## src/rtl/pipeline_pkg.sv

```systemverilog
// Shared constants and sizing helpers for the elastic register pipeline.
package pipeline_pkg;

    localparam int DEFAULT_WIDTH = 8;
    localparam int DEFAULT_DEPTH = 3;

    // Bits needed to count 0..depth valid stages.
    function automatic int occ_width(input int depth);
        return $clog2(depth + 1);
    endfunction

endpackage

```

## src/rtl/pipe_slot.sv

```systemverilog
// One elastic stage: a valid bit plus a payload register that advances whenever
// it is empty or its downstream neighbour can take its current item.
module pipe_slot
    import pipeline_pkg::*;
#(
    parameter int WIDTH = DEFAULT_WIDTH
) (
    input  logic             clock,
    input  logic             reset_n,
    input  logic             flush,
    input  logic             up_valid,
    input  logic [WIDTH-1:0] up_data,
    input  logic             down_ready,
    output logic             ready,
    output logic             valid,
    output logic [WIDTH-1:0] data
);

    assign ready = ~valid | down_ready;

    // Bubbles advance the valid bit only, so the payload of the last real item
    // stays visible on the output while the stage is empty.
    always_ff @(posedge clock) begin
        if (!reset_n) begin
            valid <= 1'b0;
            data  <= '0;
        end else if (flush) begin
            valid <= 1'b0;
        end else if (ready) begin
            valid <= up_valid;
            if (up_valid) begin
                data <= up_data;
            end
        end
    end

endmodule

```

## src/rtl/elastic_pipeline.sv

```systemverilog
// DEPTH-stage elastic pipeline with combinational ready propagation, flush and
// a live count of occupied stages.
module elastic_pipeline
    import pipeline_pkg::*;
#(
    parameter int WIDTH = DEFAULT_WIDTH,
    parameter int DEPTH = DEFAULT_DEPTH
) (
    input  logic                        clock,
    input  logic                        reset_n,
    input  logic                        in_valid,
    input  logic [WIDTH-1:0]            in_data,
    output logic                        in_ready,
    output logic                        out_valid,
    output logic [WIDTH-1:0]            out_data,
    input  logic                        out_ready,
    input  logic                        flush,
    output logic [occ_width(DEPTH)-1:0] occupancy
);

    localparam int OCC_W = occ_width(DEPTH);

    // Handshake: an item moves across a boundary on a rising edge where the
    // sender's valid and the receiver's ready are both 1; valid never waits on ready.
    logic [DEPTH-1:0] stage_valid;
    logic [WIDTH-1:0] stage_data [DEPTH];
    logic [OCC_W-1:0] valid_count;

    genvar k;
    generate
        for (k = 0; k < DEPTH; k++) begin : gen_slot
            logic             up_valid;
            logic [WIDTH-1:0] up_data;
            logic             down_ready;
            logic             ready;

            if (k == 0) begin : g_head
                assign up_valid = in_valid;
                assign up_data  = in_data;
            end else begin : g_body
                assign up_valid = stage_valid[k-1];
                assign up_data  = stage_data[k-1];
            end

            // Ready chains back stage by stage from out_ready.
            if (k == DEPTH - 1) begin : g_tail
                assign down_ready = out_ready;
            end else begin : g_mid
                assign down_ready = gen_slot[k+1].ready;
            end

            pipe_slot #(
                .WIDTH(WIDTH)
            ) u_slot (
                .clock     (clock),
                .reset_n   (reset_n),
                .flush     (flush),
                .up_valid  (up_valid),
                .up_data   (up_data),
                .down_ready(down_ready),
                .ready     (ready),
                .valid     (stage_valid[k]),
                .data      (stage_data[k])
            );
        end
    endgenerate

    always_comb begin
        valid_count = '0;
        for (int i = 0; i < DEPTH; i++) begin
            valid_count = valid_count + OCC_W'(stage_valid[i]);
        end
    end

    // While reset is held the outputs already show the post-reset empty state.
    assign in_ready  = (gen_slot[0].ready | ~reset_n) & ~flush;
    assign out_valid = stage_valid[DEPTH-1] & reset_n & ~flush;
    assign out_data  = reset_n ? stage_data[DEPTH-1] : '0;
    assign occupancy = reset_n ? valid_count : '0;

endmodule

```

## config.mk

```make
export PLATFORM = asap7
export DESIGN_NAME = elastic_pipeline
export DESIGN_NICKNAME = d
export VERILOG_FILES = /design/src/rtl/pipeline_pkg.sv /design/src/rtl/pipe_slot.sv /design/src/rtl/elastic_pipeline.sv
export SDC_FILE = /design/constraint.sdc
export NUM_CORES = 1
export LEC_CHECK = 0
export BUFFER_PORTS_ARGS = -buffer_cell BUFx4_ASAP7_75t_R
export CELL_PAD_IN_SITES_DETAIL_PLACEMENT = 0
export CELL_PAD_IN_SITES_GLOBAL_PLACEMENT = 2
export CORE_MARGIN = 2
export CORE_UTILIZATION = 35
export CORNER = TC
export DETAILED_ROUTE_END_ITERATION = 16
export PLACE_DENSITY_LB_ADDON = 0.1
export RECOVER_POWER = 50
export SKIP_LAST_GASP = 1
export SYNTH_ARGS = -nofsm -noshare
export SYNTH_HDL_FRONTEND = slang
export SYNTH_SLANG_ARGS = --single-unit
```

## constraint.sdc

```tcl
# times in ps, capacitances in fF
create_clock -name clock -period 260 [get_ports clock]
set_input_delay 39 -clock clock [delete_from_list [all_inputs] [get_ports clock]]
set_output_delay 39 -clock clock [all_outputs]
set_load 1 [all_outputs]
```

* Word level (Yosys, flattened, before mapping)
Cells that the tools add are included.
** Storage, ports and cells
- Logic and storage cells :: 26
- Input port bits :: 13
- Output and inout port bits :: 12
- Bits in registers :: 27
** Cells by class
- Reductions and logical operators :: 4
- Muxes and demuxes :: 2
- Bitwise operators :: 12
- Add/sub/neg operators :: 2
** Operators with widths (count)
- $reduce_and A3 Y1 :: 3
- $mux W8 :: 1
- $not A1 Y1 :: 5
- $or A1 B1 Y1 :: 4
- $and A1 B1 Y1 :: 3
- $add A1 B1 Y2 :: 1
- $add A2 B1 Y2 :: 1
- $mux W2 :: 1
- $reduce_or A2 Y1 :: 1

* Longest topological paths before layout
Gate-level depths: netlist (run 1).
- Depth in word-level cells :: 6
- Depth in mapped cells :: 4
- Mapped depth without buffers :: 4

* By module
Synthesis (run 1) repeated with hierarchy kept, for this count alone.
** Unflattened totals
- Cell total of the unflattened synthesis :: 145
- Area total of the unflattened synthesis :: 18.677 µm²
** Modules (own cells, without submodules)
- pipe_slot :: times used 3, cells an instance 43, area each 5.672 µm², sequential area each 2.624 µm²
- elastic_pipeline :: times used 1, cells an instance 16, area each 1.662 µm², sequential area each 0.000 µm²

* Worst setup path after synthesis (run 1)
No wires, ideal clock.
- Path type :: register to register
- Start :: register gen_slot[1].u_slot.valid
- End :: register gen_slot[0].u_slot.data[0]
- Data required time :: 242.0 ps
- Arrival :: 180.5 ps
- Clock period less this slack :: 198.6 ps
- Slack :: 61.4 ps
- Buffers on the path :: 1
- Stages on the path, launching flop included :: 5
- Setup time :: 18.0 ps
- Path through :: DFFHQNx1 OR4x1 BUFx6f NAND3x2 AO21x2
** Between the ends
- Cells in the longest elaborated chain, start to end :: 4
** RTL lines
- start, declared :: RTL line pipe_slot.sv:15 : output logic valid,
- start signal, assigned :: RTL line pipe_slot.sv:30 : valid <= up_valid;
- $not A1 Y1 :: RTL line pipe_slot.sv:19 : assign ready = ~valid | down_ready;
- $or A1 B1 Y1 (2 in series) :: RTL line pipe_slot.sv:19
- $reduce_and A3 Y1 (no source line)
- end signal, assigned :: RTL line pipe_slot.sv:32 : data <= up_data;
- end, declared :: RTL line pipe_slot.sv:16 : output logic [WIDTH-1:0] data
No other way between the ends.
A chain may end at the register's enable or synchronous reset.

* Worst setup path after layout (run 1)
- Start :: register gen_slot[1].u_slot.valid
- End :: output in_ready
** Between the ends
- Cells in the longest elaborated chain, start to end :: 5
** RTL lines
- $not A1 Y1 :: RTL line pipe_slot.sv:19
- $or A1 B1 Y1 (2 in series) :: RTL line pipe_slot.sv:19
- $or A1 B1 Y1 :: RTL line elastic_pipeline.sv:76 : assign in_ready = (gen_slot[0].ready | ~reset_n) & ~flush;
- $and A1 B1 Y1 :: RTL line elastic_pipeline.sv:76
- end, declared :: RTL line elastic_pipeline.sv:13 : output logic in_ready,
No other way between the ends.

==> results.ini, run 1 <==
[status]
outcome = complete, but fails checks
failed_checks = negative setup slack

[cts]
cts_max_level = 1
clk_path_buf_depth = 2
cts_inserted_buffers = 3
cts_hold_buf = 0
clkTransAtPathRegs_ps = 43
cts.sinks = 27
clkLatencyLatePin_ps = 50
cts-root-buf = BUFx2
cts_tree = built

[timing]
finalSetupViolations = 2
layout_setup_ws_ps = -11.5
relSlewSlack_pct = 71.7
fmax_mhz = 3680
rsz0062_at_grt = true
hold_violations = 0
finalCritPeriodShare_pct = 104
worstMarginPinSlew_ps = 90.5
fin_skew_ps = 4.18
min_period_ps = 271
drv_slew = 0

[global_routing]
grt_overflow = 0
grt_use_total_pct = 3.15
grt_pass1_wl_um = 524
grt_pass1_vias = 1162
grt_start_max_net_pins = 47

[synth]
synth_warnings = 1
synth.most_common_cell = INVx1
synth_flop_cell = DFFHQNx1
synth_area_leaders = DFFHQNx1, OA211x2, AND2x2, AO21x1, INVx1
synth_top_cell_area_share_pct = 42.5
syn_inst = 149
synth.distinct_cells = 20
yosysSeqAreaShare_pct = 42.5
synthArstFlopShare_pct = 0
syn_area_per_cell_um2 = 0.124
yosysTopAreaCell = DFFHQNx1
ys_top_cells_by_count = INVx1, DFFHQNx1, AND2x2, OA211x2, AO21x1
ys_seq_elements = 27
synth_area_um2 = 18.5
syn_nets = 163

[pwr]
p_sw_uw = 48.1
peakVddDrop_mv = 2.35
pwr-share-clk_pct = 24.7
powerDensity_nw_per_um2 = 9080
p_seq_share_pct = 62.4
switching_share_pct = 23.5
fin_total_pwr_uw = 205
p_int_uw = 157
power_frac_comb_pct = 12.8
p_leak_nw = 23.4

[worst_setup_path]
critPathBufInv = 3
crit_slowest_cell = DFFHQNx1
cp_slowest_stage_delay_ps = 66
cp.required_ps = 221
start_kind = flop
critPathArrivalTime_ps = 232
setup.worst_path.end_class = output port
cpLargestDelayFamily = flip-flops
regToRegSetupSlack_ps = 27
crit_chain = BUFx3 -> OR4x1 -> INVx1 -> AOI21x1 -> BUFx4f
criticalPathCategory = flop to output port
critPathMaxFanout = 3

[job]
cap_violations = 0

[detailed_routing]
via_count = 1189
wl_um = 313
wl_per_cell_um = 1.38
drcViolationCount = 0
drt-pass1-iter-count = 2
drt-initial-drc-count = 58
via_per_inst = 5.26
ant_nets = 0

[final_layout]
drive_gt1_share_pct = 47.1
area_growth_syn_to_layout_pct = 21.8
postLayoutCoreUtil_pct = 44.8
nNetsFinal = 189
antennaDiodeCount = 0

[die]
die-area_um2 = 127
pin_count = 25
rows = 26
die_y_um = 11.3
core_area_um2 = 50.4
start_util_pct = 36.8
die_x_um = 11.3

[place]
hpwl_um = 248
gp_congestion = 0.502
portBuffers = 24

[worst_hold_path]
hp-class = input port to flop

==> power by group through the flow <==
stage          registers [mW]  clock network [mW]  logic (mW)
2_1_floorplan           0.134                   0      0.0188
3_3_place_gp            0.134                   0      0.0253
3_5_place_dp            0.134                   0      0.0256
4_1_cts                 0.128              0.0519      0.0266
5_1_grt                 0.128              0.0548      0.0278
6_report                0.128              0.0507      0.0263
==> cells in the final DEF (no fill, tap or decap), types with 2 or more instances in the layout <==
cell,netlist,layout
AO21x2,8,8
INVx1,31,30
BUFx4f,0,3
BUFx2,7,4
AND5x1,8,8
OA211x2,17,17
BUFx4,0,21
DFFHQNx1,27,27
AOI21x1,3,3
AO21x1,16,16
NOR2x1,2,2
AND2x2,18,18
NAND2x1,2,2
BUFx3,1,7
==> what timing repair did <==
item,4_1_cts,5_1_grt
gates resized for setup,3,1
pin swaps,2,0
setup endpoints to repair,3,3
setup buffers,5,0
==> final cells by class <==
cell class | instances | area [um2]
fillers | 263 | 27.8
multi-input cells | 81 | 8.41
flip-flops and latches | 27 | 7.87
repair buffers | 31 | 3.11
well taps | 52 | 1.52
inverters | 31 | 1.37
clock buffers | 4 | 0.292
==> cells by family after synthesis <==
family / after synthesis / synth area share (%)
simple gates: 36 / 19.7
flops: 27 / 42.5
buf+inv: 41 / 12.1
compound gates: 44 / 24.5
fa+ha+maj: 1 / 1.10
==> worst register-to-register path: stages (launching register included) <==
cell,delay [ps]
DFFHQNx1,66
BUFx3,26
OR3x1,56
NAND2x2,40
OA211x2,34
==> stage by stage <==
step                      std cells  setup TNS (ps)  instance area, um2  hold slack (ps)  setup WS [ps]
after global routing            226           -36.1                22.6             24.9          -18.2
after detailed placement        217               0                21.8             63.3           32.9
after global placement          217               0                21.8             61.5           35.8
after floorplan                 149               0                18.5             59.6           61.4
final                           226           -20.4                22.6             27.2          -11.5
after CTS                       226           -20.7                22.6             26.1          -10.6
==> layer usage <==
layer  vias up  global-route usage [%]  wire length (um)
M5           0                   0.858                 6
M4           9                    2.21                33
M1         542                       -                 -
M2         605                    6.49               132
M6           0                       0                 0
M7           -                       0                 0
M3          33                    5.89               140
==> registers in the layout, indices dropped and copies added (netlist names) <==
register	flops
gen_slot.u_slot.data	24
gen_slot.u_slot.valid	3
==> final timing paths <==
kind | startpoint | end | cells past startpoint
worst max-delay path | gen_slot[1].u_slot.valid$_SDFFE_PP0P_ | in_ready | 5
worst min-delay path | in_data[1] | gen_slot[0].u_slot.data[1]$_SDFFE_PN0P_ | 3
worst max register to register | gen_slot[1].u_slot.valid$_SDFFE_PP0P_ | gen_slot[1].u_slot.data[5]$_SDFFE_PN0P_ | 4
worst min register to register | gen_slot[0].u_slot.data[4]$_SDFFE_PN0P_ | gen_slot[1].u_slot.data[4]$_SDFFE_PN0P_ | 2
Note: power is estimated with default switching activity, not from simulation.
==> run 2, diff against run 1 <==
--- a/config.mk
+++ b/config.mk
@@ -5,11 +5,12 @@
 export SDC_FILE = /design/constraint.sdc
 export NUM_CORES = 1
 export LEC_CHECK = 0
+export ABC_AREA = 1
 export BUFFER_PORTS_ARGS = -buffer_cell BUFx4_ASAP7_75t_R
 export CELL_PAD_IN_SITES_DETAIL_PLACEMENT = 0
 export CELL_PAD_IN_SITES_GLOBAL_PLACEMENT = 2
 export CORE_MARGIN = 2
-export CORE_UTILIZATION = 35
+export CORE_UTILIZATION = 36
 export CORNER = TC
 export DETAILED_ROUTE_END_ITERATION = 16
 export PLACE_DENSITY_LB_ADDON = 0.1
==> results.ini, run 2 <==
[global_routing]
grt_pass1_vias = 1211  ; was 1,162
grt_overflow = 0  ; unchanged
grt_use_total_pct = 3.51  ; was 3.15%
grt_pass1_wl_um = 573  ; was 524 um
grt_start_max_net_pins = 28  ; was 47

[status]
failed_checks = negative setup slack  ; unchanged
outcome = complete, but fails checks  ; unchanged

[pwr]
fin_total_pwr_uw = 219  ; was 205 uW
peakVddDrop_mv = 1.83  ; was 2.35 mV
powerDensity_nw_per_um2 = 9030  ; was 9080 nW/um2
p_leak_nw = 22.4  ; was 23.4 nW

[timing]
hold_violations = 0  ; unchanged
fmax_mhz = 3690  ; was 3680 MHz
finalCritPeriodShare_pct = 104  ; about the same
finalSetupViolations = 2  ; unchanged
relSlewSlack_pct = 72.2  ; was 71.7%
min_period_ps = 271  ; about the same
worstMarginPinSlew_ps = 89.0  ; was 90.5 ps
rsz0062_at_grt = true  ; unchanged
fin_skew_ps = 3.81  ; was 4.18 ps
layout_setup_ws_ps = -10.9  ; was -11.5 ps
drv_slew = 0  ; unchanged

[final_layout]
layout_common_cells = NOR2x1, DFFHQNx1, BUFx4  ; was INVx1, DFFHQNx1, BUFx4
fin_cells = 234  ; was 226
reg_top3 = gen_slot.u_slot.data x24, gen_slot.u_slot.valid x3  ; unchanged
drive_gt1_share_pct = 28.0  ; was 47.1%
area_growth_syn_to_layout_pct = 27.2  ; was 21.8%
antennaDiodeCount = 0  ; unchanged
largest_reg_flops = 24  ; unchanged
layout_commonest_cell = NOR2x1  ; was INVx1
nNetsFinal = 197  ; was 189
regMostFlops = gen_slot.u_slot.data  ; unchanged

[detailed_routing]
drt-initial-drc-count = 39  ; was 58
wl_per_cell_um = 1.47  ; was 1.38 um
via_per_inst = 5.40  ; was 5.26
drcViolationCount = 0  ; unchanged
ant_nets = 0  ; unchanged
via_count = 1263  ; was 1,189
drt-pass1-iter-count = 3  ; was 2
wl_um = 343  ; was 313 um

[synth]
yosysTopAreaCell = DFFHQNx1  ; unchanged
syn_inst = 147  ; was 149
synth_area_leaders = DFFHQNx1, NOR2x1, AOI21x1, AO21x1, OAI21x1  ; was DFFHQNx1, OA211x2, AND2x2, AO21x1, INVx1
synth_top_cell_area_share_pct = 41.3  ; was 42.5%
syn_area_per_cell_um2 = 0.130  ; was 0.124 um2
synth.distinct_cells = 19  ; was 20
ys_top_cells_by_count = NOR2x1, DFFHQNx1, AOI21x1, AO21x1, INVx1  ; was INVx1, DFFHQNx1, AND2x2, OA211x2, AO21x1
synth_area_um2 = 19.1  ; was 18.5 um2
syn_nets = 161  ; was 163
synth_warnings = 1  ; unchanged
synth_flop_cell = DFFHQNx1  ; unchanged
ys_seq_elements = 27  ; unchanged
synth.most_common_cell = NOR2x1  ; was INVx1
yosysSeqAreaShare_pct = 41.3  ; was 42.5%
synthArstFlopShare_pct = 0  ; unchanged

[worst_setup_path]
setup.worst_path.end_class = output port  ; unchanged
cp.required_ps = 221  ; about the same
critPathMaxFanout = 2  ; was 3
criticalPathCategory = flop to output port  ; unchanged
worstSetupStartpoint = gen_slot[2].u_slot.valid$_SDFFE_PP0P_  ; was gen_slot[1].u_slot.valid$_SDFFE_PP0P_
reg2reg_from = gen_slot[2].u_slot.valid$_SDFFE_PP0P_  ; was gen_slot[1].u_slot.valid$_SDFFE_PP0P_
critPathArrivalTime_ps = 232  ; about the same
start_kind = flop  ; unchanged

[place]
dp_cells = 222  ; was 217
place_ws_ps = 11.7  ; was 32.9 ps
gp_congestion = 0.518  ; was 0.502
portBuffers = 24  ; unchanged
hpwl_um = 269  ; was 248 um

[die]
die_y_um = 11.3  ; about the same
die-area_um2 = 127  ; about the same
core_area_um2 = 50.4  ; unchanged
start_util_pct = 37.8  ; was 36.8%
rows = 26  ; unchanged
pin_count = 25  ; unchanged
die_x_um = 11.3  ; about the same

[cts]
cts_hold_buf = 0  ; unchanged
clkTransAtPathRegs_ps = 47  ; was 43 ps
clk_path_buf_depth = 2  ; unchanged
cts_max_level = 1  ; unchanged
cts-root-buf = BUFx2  ; unchanged
cts_tree = built  ; unchanged
clkLatencyLatePin_ps = 52  ; was 50 ps
cts.sinks = 27  ; unchanged
cts_inserted_buffers = 3  ; unchanged

[job]
cap_violations = 0  ; unchanged

[worst_hold_path]
worstHoldStart = in_data[2]  ; was in_data[1]
hp-class = input port to flop  ; unchanged

==> run 2: cell types whose count changed after synthesis, sizes merged, moves of 3 or more <==
cell,delta
OR4,+7
NOR2,+29
OAI21,+9
AND2,-18
OA211,-17
AOI21,+15
AND5,-8
AO21,-8
OA21,+3
BUF,-4
OR3,+7
INV,-15
==> run 2: what timing repair did <==
action                     in CTS  in global routing
pin swaps                       3                  2
resized for setup               3                  3
setup endpoints to repair       3                 10
setup buffers                   4                  4
hold endpoints to repair        0                  0
==> run 2: per-stage QoR <==
step	hold WS [ps]	setup TNS [ps]	util, %	area, um2
2_1_floorplan	47.7	0	-	19.1
3_3_place_gp	66.2	0	45.6	23.0
3_5_place_dp	66.7	0	45.6	23.0
4_1_cts	6.34	-35.3	47.3	23.8
5_1_grt	5.29	-34.5	48.1	24.3
6_report	7.65	-12.7	48.1	24.3
==> run 2: cell families after synthesis <==
logic type,synth area share [%]
and+or+nand+nor,25.7
DFF,41.3
adders and majority gates,1.07
AOI/OAI and AO/OA,25.5
buffers and inverters,6.50
==> run 2: worst max-delay path, stage by stage (launching register included) <==
cell	delay (ps)
DFFHQNx2	75
INVx2	18
FAx1	50
NOR2x1	18
BUFx4f	20
==> run 2: power breakdown <==
group	total (mW)	internal [mW]	switching (mW)
clock	0.0655	0.0281	0.0374
sequential	0.127	0.125	0.00173
combinational	0.0265	0.0109	0.0156
==> run 2: final timing paths <==
path              cells after the start                                       to  slack, ps
setup reg to reg                      7  gen_slot[0].u_slot.data[0]$_SDFFE_PN0P_         14
setup / recovery                      4                             occupancy[0]        -11
hold reg to reg                       2  gen_slot[1].u_slot.data[0]$_SDFFE_PN0P_         66
hold / removal                        3  gen_slot[0].u_slot.data[2]$_SDFFE_PN0P_          8
==> run 2: area by class of cell <==
cell class | count | area (um2)
Tap cell | 52 | 1.52
Sequential cell | 27 | 7.89
Fill cell | 287 | 26.2
Inverter | 16 | 0.744
Clock buffer | 4 | 0.423
Timing Repair Buffer | 37 | 3.73
Multi-Input combinational cell | 98 | 9.96
==> run 2: layer usage <==
layer | GRT usage (%) | wire length, um
M4 | 1.57 | 25
M6 | 0 | 0
M2 | 7.66 | 147
M5 | 1.39 | 15
M7 | 0 | 0
M3 | 6.50 | 154
==> run 3, diff against run 2 <==
--- a/config.mk
+++ b/config.mk
@@ -9,7 +9,7 @@
 export BUFFER_PORTS_ARGS = -buffer_cell BUFx4_ASAP7_75t_R
 export CELL_PAD_IN_SITES_DETAIL_PLACEMENT = 0
 export CELL_PAD_IN_SITES_GLOBAL_PLACEMENT = 2
-export CORE_MARGIN = 2
+export CORE_MARGIN = 1
 export CORE_UTILIZATION = 36
 export CORNER = TC
 export DETAILED_ROUTE_END_ITERATION = 16
==> constraint.sdc (replaced) <==
# times in ps, capacitances in fF
create_clock -name clock -period 270 [get_ports clock]
set_input_delay 40.5 -clock clock [delete_from_list [all_inputs] [get_ports clock]]
set_output_delay 40.5 -clock clock [all_outputs]
set_load 1 [all_outputs]
==> results.ini, run 3 (same netlist as run 2, synthesis figures left out) <==
[worst_setup_path]
criticalPathCategory = flop to output port  ; unchanged
cpLargestDelayFamily = flip-flops  ; unchanged
setup.worst_path.end_class = output port  ; unchanged
cp_slowest_stage_delay_ps = 75  ; about the same
endpoint = in_ready  ; was occupancy[0]
critPathMaxFanout = 11  ; was 2
rr_worst_depth = 6  ; was 7
crit_chain = NOR2x2 -> NAND2x2 -> NOR2x1 -> AOI21x1 -> BUFx4  ; was INVx2 -> FAx1 -> NOR2x1 -> BUFx4f
crit_slowest_cell = DFFHQNx2  ; unchanged
regToRegSetupSlack_ps = 12  ; was 14 ps
timing.rr.end = gen_slot[0].u_slot.data[0]$_SDFFE_PN0P_  ; unchanged
reg2reg_from = gen_slot[2].u_slot.valid$_SDFFE_PP0P_  ; unchanged
critPathBufInv = 1  ; was 2
worstSetupStartpoint = gen_slot[2].u_slot.valid$_SDFFE_PP0P_  ; unchanged
start_kind = flop  ; unchanged
cp.required_ps = 230  ; was 221 ps
critPathArrivalTime_ps = 236  ; was 232 ps
critical_path_depth = 5  ; was 4

[final_layout]
largest_reg_flops = 24  ; unchanged
fin_cells = 232  ; was 234
postLayoutCoreUtil_pct = 46.7  ; was 48.1%
nNetsFinal = 195  ; was 197
reg_top3 = gen_slot.u_slot.data x24, gen_slot.u_slot.valid x3  ; unchanged
area_growth_syn_to_layout_pct = 24.4  ; was 27.2%
antennaDiodeCount = 0  ; unchanged
regMostFlops = gen_slot.u_slot.data  ; unchanged
layout_common_cells = NOR2x1, DFFHQNx1, BUFx4  ; unchanged
layout_commonest_cell = NOR2x1  ; unchanged
drive_gt1_share_pct = 26.1  ; was 28.0%

[place]
dp_cells = 221  ; was 222
place_ws_ps = 22.5  ; was 11.7 ps
gp_congestion = 0.504  ; was 0.518
portBuffers = 24  ; unchanged
hpwl_um = 248  ; was 269 um

[cts]
cts-root-buf = BUFx2  ; unchanged
clkTransAtPathRegs_ps = 46  ; was 47 ps
cts_max_level = 1  ; unchanged
cts.sinks = 27  ; unchanged
cts_tree = built  ; unchanged
clk_path_buf_depth = 2  ; unchanged
clkLatencyLatePin_ps = 52  ; about the same
cts_inserted_buffers = 3  ; unchanged
cts_hold_buf = 0  ; unchanged

[timing]
hold_violations = 0  ; unchanged
finalSetupViolations = 3  ; was 2
relSlewSlack_pct = 71.0  ; was 72.2%
layout_setup_ws_ps = -6.60  ; was -10.9 ps
rsz0062_at_grt = true  ; unchanged
drv_slew = 0  ; unchanged
fin_skew_ps = 5.22  ; was 3.81 ps
setup_tns_ps = -14.1  ; was -12.7 ps
finalCritPeriodShare_pct = 102
worstMarginPinSlew_ps = 92.8  ; was 89.0 ps
min_period_ps = 277
fmax_mhz = 3620

[detailed_routing]
drcViolationCount = 0  ; unchanged
drt-initial-drc-count = 20  ; was 39
wl_um = 331  ; was 343 um
ant_nets = 0  ; unchanged
via_count = 1299  ; was 1,263
drt-pass1-iter-count = 4  ; was 3
via_per_inst = 5.60  ; was 5.40
wl_per_cell_um = 1.43  ; was 1.47 um

[global_routing]
grt_use_total_pct = 5.09  ; was 3.51%
grt_start_max_net_pins = 28  ; unchanged
grt_pass1_vias = 1229  ; was 1,211
grt_pass1_wl_um = 567  ; was 573 um
grt_overflow = 0  ; unchanged

[die]
die-area_um2 = 86.1  ; was 127 um2
start_util_pct = 37.5  ; was 37.8%
die_y_um = 9.28  ; was 11.3 um
rows = 26  ; unchanged
die_x_um = 9.28  ; was 11.3 um
pin_count = 25  ; unchanged
core_area_um2 = 50.8  ; was 50.4 um2

[pwr]
powerDensity_nw_per_um2 = 8350  ; was 9030 nW/um2
peakVddDrop_mv = 1.62  ; was 1.83 mV
p_leak_nw = 21.4  ; was 22.4 nW
fin_total_pwr_uw = 198  ; was 219 uW

[worst_hold_path]
hp-class = input port to flop  ; unchanged

[status]
outcome = complete, but fails checks  ; unchanged
failed_checks = negative setup slack  ; unchanged

[job]
cap_violations = 0  ; unchanged

## run 3: cell types whose count changed in the layout (fill, tap and decap cells not counted)
cell	change
BUFx10	-1
BUFx4f	-1
INVx1	+1
NOR3x1	+1
BUFx6f	-1
BUFx2	+2
INVx2	-1
NOR3x2	-1
BUFx4	+1
BUFx3	-2
## run 3: power by group
part / switching [mW] / internal [mW]
Clock: 0.0356 / 0.0152
Sequential: 0.00164 / 0.121
Combinational: 0.0148 / 0.0102
## run 3: how the worst min path moves through the flow
| stage | start | endpoint | slack [ps] | depth (start not counted) |
|---|---|---|---|---|
| floorplan | in_data[0] | gen_slot[0].u_slot.data[0]$_SDFFE_PN0P_ | 49 | 2 |
| global placement | gen_slot[0].u_slot.data[5]$_SDFFE_PN0P_ | gen_slot[1].u_slot.data[5]$_SDFFE_PN0P_ | 66 | 2 |
| detailed placement | gen_slot[0].u_slot.data[5]$_SDFFE_PN0P_ | gen_slot[1].u_slot.data[5]$_SDFFE_PN0P_ | 67 | 2 |
| CTS | in_data[1] | gen_slot[0].u_slot.data[1]$_SDFFE_PN0P_ | 9 | 3 |
| global route | in_data[1] | gen_slot[0].u_slot.data[1]$_SDFFE_PN0P_ | 7 | 3 |
| finish | in_data[1] | gen_slot[0].u_slot.data[1]$_SDFFE_PN0P_ | 10 | 3 |
## run 3: final cells by class
| class | instances | area, um2 |
|---|---|---|
| Fill cell | 267 | 27.1 |
| Multi-Input combinational cell | 98 | 9.83 |
| Sequential cell | 27 | 7.89 |
| Timing Repair Buffer | 35 | 3.47 |
| Tap cell | 52 | 1.52 |
| Inverter | 16 | 0.729 |
| Clock buffer | 4 | 0.292 |
## run 3: worst register-to-register path, stage delays in order (launching register included)
cell	delay [ps]
DFFHQNx2	75
BUFx3	23
BUFx2	18
NOR3x1	35
AOI21x1	59
OAI21x1	23
NOR2x1	13
## run 3: timing repair
| item | in CTS | in global routing |
|---|---|---|
| pin swaps | 3 | 1 |
| setup buffers | 5 | 2 |
| setup endpoints to repair | 3 | 2 |
| gates cloned | 0 | 0 |
| resized for setup | 3 | 0 |
## run 3: layer usage
| metal | vias up | wire length (um) | global-route usage (%) |
|---|---|---|---|
| M7 | - | 0 | 0 |
| M6 | 0 | 0 | 0 |
| M5 | 0 | 14 | 2.32 |
| M4 | 15 | 17 | 1.70 |
| M3 | 44 | 152 | 9.48 |
| M2 | 686 | 146 | 11.4 |
| M1 | 554 | - | - |
## run 3: per-stage QoR
| stage | instance area, um2 | hold WS, ps |
|---|---|---|
| floorplan | 19.1 | 49.2 |
| global placement | 22.9 | 66.3 |
| CTS | 23.7 | 8.95 |
| global route | 23.7 | 6.66 |
| finish | 23.7 | 9.52 |
| detailed placement | 22.9 | 66.5 |
